### src/rtl/disp_scan_pkg.sv
// Shared definitions for the multiplexed 7-segment display scanner:
// sequencer state encoding and active-low segment patterns (SEG[0]=a).
package disp_scan_pkg;

  typedef enum logic {
    ST_DRIVE = 1'b0,
    ST_GAP   = 1'b1
  } scan_state_e;

  localparam logic [6:0] SEG_BLANK = 7'h7F;

  localparam logic [6:0] SEG_HEX_0 = 7'h40;
  localparam logic [6:0] SEG_HEX_1 = 7'h79;
  localparam logic [6:0] SEG_HEX_2 = 7'h24;
  localparam logic [6:0] SEG_HEX_3 = 7'h30;
  localparam logic [6:0] SEG_HEX_4 = 7'h19;
  localparam logic [6:0] SEG_HEX_5 = 7'h12;
  localparam logic [6:0] SEG_HEX_6 = 7'h02;
  localparam logic [6:0] SEG_HEX_7 = 7'h78;
  localparam logic [6:0] SEG_HEX_8 = 7'h00;
  localparam logic [6:0] SEG_HEX_9 = 7'h10;
  localparam logic [6:0] SEG_HEX_A = 7'h08;
  localparam logic [6:0] SEG_HEX_B = 7'h03;
  localparam logic [6:0] SEG_HEX_C = 7'h46;
  localparam logic [6:0] SEG_HEX_D = 7'h21;
  localparam logic [6:0] SEG_HEX_E = 7'h06;
  localparam logic [6:0] SEG_HEX_F = 7'h0E;

endpackage

### src/rtl/disp_scan_hex7seg.sv
// Combinational hex-to-7-segment decoder, active-low outputs, lower-case b and d.
module hex7seg
  import disp_scan_pkg::*;
(
  input  logic [3:0] nib_i,
  output logic [6:0] seg_o
);

  always_comb begin
    seg_o = SEG_BLANK;
    case (nib_i)
      4'h0: seg_o = SEG_HEX_0;
      4'h1: seg_o = SEG_HEX_1;
      4'h2: seg_o = SEG_HEX_2;
      4'h3: seg_o = SEG_HEX_3;
      4'h4: seg_o = SEG_HEX_4;
      4'h5: seg_o = SEG_HEX_5;
      4'h6: seg_o = SEG_HEX_6;
      4'h7: seg_o = SEG_HEX_7;
      4'h8: seg_o = SEG_HEX_8;
      4'h9: seg_o = SEG_HEX_9;
      4'hA: seg_o = SEG_HEX_A;
      4'hB: seg_o = SEG_HEX_B;
      4'hC: seg_o = SEG_HEX_C;
      4'hD: seg_o = SEG_HEX_D;
      4'hE: seg_o = SEG_HEX_E;
      4'hF: seg_o = SEG_HEX_F;
      default: seg_o = SEG_BLANK;
    endcase
  end

endmodule

### src/rtl/disp_scan.sv
// Multiplexed 7-segment scanner: shadow registers, CE-driven DRIVE/GAP sequencer,
// leading-zero blanking and registered active-low digit/segment outputs.
//   state    | meaning
//   ST_DRIVE | digit [idx] enabled, decoded nibble on SEG
//   ST_GAP   | all digits dark, down-counting CE ticks before next digit
module disp_scan
  import disp_scan_pkg::*;
#(
  parameter int N_DIG     = 4,
  parameter int GAP_TICKS = 1
) (
  input  logic               CLK,
  input  logic               RST,
  input  logic               CE,
  input  logic               LOAD,
  input  logic [4*N_DIG-1:0] DAT_I,
  input  logic [N_DIG-1:0]   DP_I,
  input  logic               LZB_I,
  output logic [N_DIG-1:0]   AN,
  output logic [6:0]         SEG,
  output logic               DP
);

  localparam int IDX_W = (N_DIG > 1) ? $clog2(N_DIG) : 1;
  localparam logic [IDX_W-1:0] IDX_LAST = IDX_W'(N_DIG - 1);
  localparam logic [3:0] GAP_LOAD = (GAP_TICKS > 0) ? 4'(GAP_TICKS - 1) : 4'd0;

  scan_state_e        state_q, state_d;
  logic [IDX_W-1:0]   idx_q, idx_d, idx_nxt;
  logic [3:0]         gap_q, gap_d;
  logic [4*N_DIG-1:0] dat_q, dat_d;
  logic [N_DIG-1:0]   dpm_q, dpm_d;
  logic               lzb_q, lzb_d;
  logic [N_DIG-1:0]   an_q, an_d;
  logic [6:0]         seg_q, seg_d;
  logic               dp_q, dp_d;

  logic [3:0] nib_sel;
  logic       dp_sel;
  logic       blank_sel;
  logic       zero_run;
  logic [6:0] seg_hex;

  always_comb begin
    dat_d   = LOAD ? DAT_I : dat_q;
    dpm_d   = LOAD ? DP_I : dpm_q;
    lzb_d   = LOAD ? LZB_I : lzb_q;
    state_d = state_q;
    idx_d   = idx_q;
    gap_d   = gap_q;
    idx_nxt = (idx_q == IDX_LAST) ? '0 : idx_q + 1'b1;
    if (CE) begin
      case (state_q)
        ST_DRIVE: begin
          if (GAP_TICKS > 0) begin
            state_d = ST_GAP;
            gap_d   = GAP_LOAD;
          end else begin
            idx_d = idx_nxt;
          end
        end
        ST_GAP: begin
          if (gap_q == 4'd0) begin
            state_d = ST_DRIVE;
            idx_d   = idx_nxt;
          end else begin
            gap_d = gap_q - 4'd1;
          end
        end
        default: state_d = ST_DRIVE;
      endcase
    end
  end

  // Walk from the top digit down so zero_run means "this nibble and all above are zero".
  always_comb begin
    nib_sel   = 4'd0;
    dp_sel    = 1'b0;
    blank_sel = 1'b0;
    zero_run  = 1'b1;
    for (int k = N_DIG - 1; k >= 0; k--) begin
      zero_run = zero_run & (dat_d[4*k +: 4] == 4'd0);
      if (idx_d == IDX_W'(k)) begin
        nib_sel   = dat_d[4*k +: 4];
        dp_sel    = dpm_d[k];
        blank_sel = lzb_d & zero_run & (k != 0);
      end
    end
  end

  hex7seg u_hex7seg (
    .nib_i (nib_sel),
    .seg_o (seg_hex)
  );

  // Outputs are computed from next state so AN/SEG/DP move together one edge after CE.
  always_comb begin
    an_d  = '1;
    seg_d = SEG_BLANK;
    dp_d  = 1'b1;
    if (state_d == ST_DRIVE) begin
      for (int k = 0; k < N_DIG; k++) begin
        if (idx_d == IDX_W'(k)) an_d[k] = 1'b0;
      end
      seg_d = blank_sel ? SEG_BLANK : seg_hex;
      dp_d  = ~dp_sel;
    end
  end

  always_ff @(posedge CLK or negedge RST) begin
    if (!RST) begin
      state_q <= ST_DRIVE;
      idx_q   <= '0;
      gap_q   <= 4'd0;
      dat_q   <= '0;
      dpm_q   <= '0;
      lzb_q   <= 1'b0;
      an_q    <= '1;
      seg_q   <= SEG_BLANK;
      dp_q    <= 1'b1;
    end else begin
      state_q <= state_d;
      idx_q   <= idx_d;
      gap_q   <= gap_d;
      dat_q   <= dat_d;
      dpm_q   <= dpm_d;
      lzb_q   <= lzb_d;
      an_q    <= an_d;
      seg_q   <= seg_d;
      dp_q    <= dp_d;
    end
  end

  assign AN  = an_q;
  assign SEG = seg_q;
  assign DP  = dp_q;

endmodule

### config.mk
export PLATFORM = ihp-sg13g2
export DESIGN_NAME = disp_scan
export DESIGN_NICKNAME = d
export VERILOG_FILES = /design/src/rtl/disp_scan_pkg.sv /design/src/rtl/disp_scan_hex7seg.sv /design/src/rtl/disp_scan.sv
export SDC_FILE = /design/constraint.sdc
export NUM_CORES = 1
export LEC_CHECK = 0
export BUFFER_PORTS_ARGS = -buffer_cell sg13g2_buf_2
export CORE_AREA = 20 20 103 106
export CTS_CLUSTER_SIZE = 6
export DETAILED_ROUTE_END_ITERATION = 10
export DIE_AREA = 0 0 123 126
export MAX_ROUTING_LAYER = Metal4
export PLACE_DENSITY_LB_ADDON = 0.25
export SLEW_MARGIN = 20
export SYNTH_ARGS = -nofsm -noshare
export SYNTH_HDL_FRONTEND = slang
export SYNTH_SLANG_ARGS = --single-unit
### constraint.sdc
create_clock -name CLK -period 2.85 [get_ports CLK]
set_input_delay 0.4275 -clock CLK [delete_from_list [all_inputs] [get_ports CLK]]
set_output_delay 0.4275 -clock CLK [all_outputs]
set_load 0.02 [all_outputs]
==> results of run 1 <==
## kinds of logic (layout without fill, tap and decap cells)
group	after synthesis	in the layout
multiplexers	34	34
buffers and inverters	36	88
flip-flops	40	40
AO/OA/AOI/OAI	26	26
AND/OR/NAND/NOR	90	90
XOR/XNOR	4	4
## power by group
group | total (mW) | switching (mW) | internal [mW]
Sequential | 0.925 | 0.0292 | 0.895
Combinational | 0.652 | 0.364 | 0.287
Clock | 0.236 | 0.120 | 0.116
## synthesized netlist by cell type
cell type	number
dfrbpq_1	40
mux2_1	34
inv_1	23
nor3_1	20
nor2_1	18
o21ai_1	11
nand2_1	9
a21oi_1	7
nor4_1	7
a221oi_1	5
buf_1	5
buf_2	5
nand2b_1	5
and2_1	4
nand3_1	4
xnor2_1	4
a22oi_1	3
nand4_1	3
nor4_2	3
or2_1	3
or3_1	3
and3_1	2
and4_1	2
buf_8	2
nor2_2	2
nor2b_1	2
or4_1	2
buf_4	1
nand3b_1	1
## per-layer routing
metal / share of wire [%] / track usage [%] / wire (um)
Metal3: 46 / 10.4 / 3120
Metal4: 1.1 / 0 / 78
Metal5: 0 / - / 0
Metal2: 53 / 16.4 / 3620
## registers in the layout, summed over array words and instances, names as in the netlist
signal and flops:
AN 4, DP 1, SEG 7, dat_q 16
dpm_q 4, gap_q 4, idx_q 2, lzb_q 1
state_q 1
## stage by stage
| step | hold slack, ns | power, mW | worst slack, ns |
|---|---|---|---|
| detailed placement | 0.297 | 1.58 | 0.667 |
| floorplan | 0.276 | 1.42 | 1.21 |
| global route | 0.325 | 1.91 | 0.644 |
| global placement | 0.291 | 1.56 | 0.717 |
| CTS | 0.308 | 1.82 | 0.814 |
| finish | 0.304 | 1.81 | 0.804 |
## worst max-delay path, stage by stage, from the launching register on
cell and delay, ns:
dfrbpq_1 0.22, nor2_2 0.12, nand4_1 0.47, mux2_1 0.24, nor4_2 0.30, buf_1 0.23, mux2_1 0.19, a221oi_1 0.14
## layout make-up
class	instances	area (um2)
multi-input combinational	154	1810
clock buffer	9	131
timing repair buffer	56	472
fill	332	2360
sequential	40	1960
inverter	23	125
## worst min path at each step
stage | from | end | slack, ns | depth (start not counted)
floorplan | gap_q[3]$_DFFE_PN0P_ | gap_q[3]$_DFFE_PN0P_ | 0.28 | 1
global placement | gap_q[3]$_DFFE_PN0P_ | gap_q[3]$_DFFE_PN0P_ | 0.29 | 1
detailed placement | gap_q[3]$_DFFE_PN0P_ | gap_q[3]$_DFFE_PN0P_ | 0.30 | 1
CTS | gap_q[3]$_DFFE_PN0P_ | gap_q[3]$_DFFE_PN0P_ | 0.31 | 1
global route | gap_q[3]$_DFFE_PN0P_ | gap_q[3]$_DFFE_PN0P_ | 0.32 | 1
finish | gap_q[3]$_DFFE_PN0P_ | gap_q[3]$_DFFE_PN0P_ | 0.30 | 1
==> results.py, run 1 <==
metrics = {
    "global_route": {
        "maximum_number_of_pins_on_one_net_before_global_route_repair": 9,
        "grt_antenna_before_repair": 0,
        "first_global_vias": 1872,
        "grt_pass1_wl_um": 11300,
        "track_usage_pct": 9.11,
        "globalRoute.totalOverflow": 0,
    },
    "drt": {
        "drt-initial-drc-count": 48,
        "routed_via_density": 6.31,
        "drt_pre_antenna_iters": 4,
        "wl_per_cell_um": 24.1,
        "drtAntennaViolNets": 0,
        "postRouteWirelength_um": 6810,
        "drcViolationCount": 0,
        "num_vias": 1780,
    },
    "sta": {
        "grt_setup_unrepaired": "no",
        "number_of_max_slew_violations_in_the_final_report": 0,
        "pins_over_their_fanout_limit": 0,
        "final.period_utilization_pct": 71.8,
        "setup-tns-final_ns": 0,
        "final_period_minus_worst_setup_slack_ns": 2.05,
        "setup_viol_count_final": 0,
        "hold_viol_final": 0,
        "clock.fmax_mhz": 489,
        "max_slew_margin_pct": 79.5,
        "tightestPinTransition_ns": 0.513,
        "clock_skew_ns": 0.00364,
    },
    "place": {
        "finalWeightedCongestion": 0.615,
        "portBuffers": 36,
        "place_hpwl_um": 5300,
        "placement_stage_cell_area_um2": 4370,
        "dp.cells": 273,
    },
    "logic_synthesis": {
        "syn_area_per_cell_um2": 17.6,
        "post_synth_main_area_contributors": "dfrbpq_1 (48%), mux2_1 (15%), nor3_1 (4.5%), nor2_1 (3.2%), inv_1 (3.1%)",
        "compound_cell_area_share_of_the_yosys_netlist_pct": 6.64,
        "synth-warning-count": 1,
        "main_combinational_cell_family_by_area_after_synthesis": "simple AND/OR/NAND/NOR gates",
        "postSynthRegisterBits": 40,
        "syn-num-nets": 255,
        "ys_types": 29,
        "synthSimpleGateAreaFrac_pct": 21.5,
        "postSynthCellCount": 230,
        "synth-xor-area-share_pct": 1.44,
        "synth.mux.area_fraction_pct": 15.3,
        "synth.cell_area_um2": 4040,
        "seq_total_area_yosys_pct": 48.5,
        "synth_top_cell_by_area": "dfrbpq_1",
        "synth_top_area_share_pct": 48.5,
    },
    "clock_tree": {
        "tritoncts": "built",
        "clk_sink_count": 40,
        "postCtsSetupBuffers": 0,
        "ctsHtreeMaxLevel": 3,
        "ctsLongestPathBuffers": 2,
        "cts.reportedPaths.clkPinSlew_ns": 0.04,
        "cts_hold_buffers": 0,
        "postCtsResizedCells": 0,
        "clkLatencyLatePin_ns": 0.23,
        "cts_root_buffer": "buf_4",
        "numCtsBuffers": 9,
    },
    "die": {
        "chipHeight_um": 126,
        "die-width_um": 123,
        "ioPinCount": 37,
        "rows": 22,
        "initial_core_util_pct": 58.9,
        "core_um2": 6870,
        "n_tap_cell": 0,
        "die-area_um2": 15500,
    },
    "outcome": {
        "run_status": "complete, no violations",
    },
    "layout": {
        "antenna_cells_inserted": 0,
        "final_area_um2": 4500,
        "drive_above_1_share_pct": 17.7,
        "final_cells": 282,
        "finish.utilization_pct": 65.6,
        "layout.cells.most_common_list": "dfrbpq_1 (40), buf_2 (36), mux2_1 (34)",
        "mostFrequentLayoutCell": "dfrbpq_1",
        "syn_to_final_growth_pct": 11.4,
        "design.final.nets": 309,
    },
    "setup_path": {
        "worst_r2r_startpoint": "gap_q[1]$_DFFE_PN0P_",
        "critical_path.endpoint_type": "flop",
        "cp_data_required_time_ns": 2.94,
        "reg2regPathDepth": 7,
        "arrival_time_of_the_worst_setup_path_ns": 2.13,
        "worstSetupStartpoint": "gap_q[1]$_DFFE_PN0P_",
        "worstSetupEndpoint": "SEG[2]$_DFF_PN1_",
        "r2r-end": "SEG[2]$_DFF_PN1_",
        "r2r_slack_ns": 0.80,
        "path_max_fanout": 8,
        "start_kind": "flop",
        "critPathKind": "reg -> reg",
    },
    "run": {
        "max_cap_violations": 0,
    },
    "power": {
        "power.static_leakage_nw": 174,
        "vdd.ir_drop.worst_uv": 3330,
        "cellPowerDensity_nw_per_um2": 403,
    },
    "min_path": {
        "min_path_type": "reg -> reg",
    },
}
No activity file was read; power rests on OpenSTA's default activity.
==> run 2, diff against run 1 <==
CORE_AREA = 20 20 106 109   (was 20 20 103 106)
DIE_AREA = 0 0 126 129   (was 0 0 123 126)
clock period = 2 ns   (was 2.85 ns; I/O delays follow)
==> results.py, run 2 (synthesis results as in run 1) <==
metrics = {
    "setup_path": {
        "cp_data_required_time_ns": 2.09,
        "r2r_slack_ns": 0.30,
        "start_kind": "flop",
        "crit_path_max_incr_delay_ns": 0.30,
        "critical_path.endpoint_type": "flop",
        "path_max_fanout": 8,
        "crit_top_cell": "buf_2",
        "path_cells": "nor2_2 -> nand4_1 -> buf_2 -> buf_1 -> nor3_1 -> nor4_2 -> buf_2 -> mux2_1 -> a221oi_1",
        "arrival_time_of_the_worst_setup_path_ns": 1.79,
        "crit_path_top_delay_cell": "nor4_2",
        "critPathKind": "reg -> reg",
    },
    "drt": {
        "drt-initial-drc-count": 79,
        "wl_per_cell_um": 23.8,
        "drtAntennaViolNets": 0,
        "drt_pre_antenna_iters": 4,
        "drcViolationCount": 0,
        "routed_via_density": 6.28,
        "postRouteWirelength_um": 6830,
        "num_vias": 1803,
    },
    "sta": {
        "hold-worst-slack_ns": 0.284,
        "hold_viol_final": 0,
        "clock.fmax_mhz": 589,
        "setup-tns-final_ns": 0,
        "grt_setup_unrepaired": "no",
        "pins_over_their_fanout_limit": 0,
        "setup_viol_count_final": 0,
        "max_slew_margin_pct": 86.1,
        "tightestPinTransition_ns": 0.349,
        "clock_skew_ns": 0.00535,
        "final_period_minus_worst_setup_slack_ns": 1.70,
        "final.period_utilization_pct": 84.9,
        "number_of_max_slew_violations_in_the_final_report": 0,
    },
    "power": {
        "combinationalPowerShare_pct": 36.4,
        "sequentialPowerShare_pct": 50.7,
        "cellPowerDensity_nw_per_um2": 572,
        "clock_power_share_pct": 13.0,
        "internal-power_mw": 1.86,
        "power.static_leakage_nw": 182,
        "power.net_switching_uw": 735,
        "vdd.ir_drop.worst_uv": 7040,
        "power.share.switching_pct": 28.3,
    },
    "clock_tree": {
        "cts.reportedPaths.clkPinSlew_ns": 0.04,
        "ctsLongestPathBuffers": 2,
        "cts_hold_buffers": 0,
        "clkLatencyLatePin_ns": 0.23,
        "postCtsResizedCells": 0,
        "cts_root_buffer": "buf_4",
        "numCtsBuffers": 9,
        "postCtsSetupBuffers": 0,
        "ctsHtreeMaxLevel": 3,
        "clk_sink_count": 40,
        "tritoncts": "built",
    },
    "die": {
        "chipHeight_um": 129,
        "die-area_um2": 16300,
        "rows": 22,
        "n_tap_cell": 0,
        "ioPinCount": 37,
        "initial_core_util_pct": 56.9,
        "core_um2": 7110,
        "die-width_um": 126,
    },
    "place": {
        "place_hpwl_um": 5260,
        "portBuffers": 36,
        "finalWeightedCongestion": 0.623,
    },
    "layout": {
        "design.final.nets": 314,
        "antenna_cells_inserted": 0,
        "layout.cells.most_common_list": "dfrbpq_1 (40), buf_2 (40), mux2_1 (34)",
        "syn_to_final_growth_pct": 12.4,
        "largest_register_by_flop_count": "dat_q",
        "finish.utilization_pct": 64.0,
        "fillers": 372,
        "drive_above_1_share_pct": 18.8,
        "largest_register_ff_count": 16,
    },
    "global_route": {
        "global_routing_metal3_resource_utilization_pct": 10.0,
        "grt_most_used_layer": "Metal2",
        "track_usage_pct": 8.63,
        "globalRoute.totalOverflow": 0,
        "groute.layer.metal2.usage_pct": 15.3,
        "grt_antenna_before_repair": 0,
        "first_global_vias": 1786,
        "grt_util_metal4_pct": 0.0299,
        "maximum_number_of_pins_on_one_net_before_global_route_repair": 9,
        "grt_pass1_wl_um": 11000,
    },
    "run": {
        "max_cap_violations": 0,
    },
    "outcome": {
        "run_status": "complete, no violations",
    },
    "min_path": {
        "min_path_type": "in -> reg",
    },
}
==> run 2: changes by cell type in the layout (fill, tap and decap cells not counted) <==
| cell | change |
|---|---|
| buf_2 | +4 |
| buf_1 | +1 |
==> run 2: area by class of cell <==
cell class	count	area (um2)	area share, %
inverters	23	125	2.75
clock buffers	9	131	2.87
multi-input cells	154	1810	39.9
repair buffers	61	515	11.3
flip-flops and latches	40	1960	43.1
==> run 2: path summary, 6_finish.rpt <==
| path | from | to | cells past startpoint |
|---|---|---|---|
| min in group asynchronous | RST | dat_q[2]$_DFF_PN0_ | 1 |
| max | gap_q[1]$_DFFE_PN0P_ | SEG[0]$_DFF_PN1_ | 9 |
| max reg2reg | gap_q[1]$_DFFE_PN0P_ | SEG[0]$_DFF_PN1_ | 9 |
| max in group asynchronous | RST | dat_q[6]$_DFF_PN0_ | 3 |
| min | DP_I[3] | dpm_q[3]$_DFF_PN0_ | 2 |
| min reg2reg | gap_q[3]$_DFFE_PN0P_ | gap_q[3]$_DFFE_PN0P_ | 1 |
==> run 2: critical path: cells and delay by family, from the launching register on <==
kind	cells	cell delay (ns)
AOI/OAI and AO/OA	1	0.12
buffers and inverters	3	0.51
DFF	1	0.23
muxes	1	0.17
and+or+nand+nor	4	0.53
==> run 2: metal layers <==
metal | wire, um | part of all wire [%]
Metal5 | 0 | 0
Metal2 | 3550 | 52
Metal3 | 3170 | 46
Metal4 | 115 | 1.7
==> run 2: through the flow <==
step | worst slack, ns | std cells | power [mW] | area, um2
2_1_floorplan | 0.486 | 230 | 2.03 | 4040
3_3_place_gp | 0.221 | 278 | 2.25 | 4410
3_5_place_dp | 0.177 | 278 | 2.27 | 4410
4_1_cts | 0.321 | 287 | 2.61 | 4550
5_1_grt | 0.150 | 287 | 2.73 | 4550
6_report | 0.302 | 287 | 2.60 | 4550
==> run 2: power groups by stage <==
stage | clock (mW) | combinational, mW | sequential, mW
2_1_floorplan | 0 | 0.717 | 1.31
3_3_place_gp | 0 | 0.924 | 1.33
3_5_place_dp | 0 | 0.939 | 1.33
4_1_cts | 0.348 | 0.943 | 1.32
5_1_grt | 0.377 | 1.03 | 1.33
6_report | 0.337 | 0.945 | 1.32
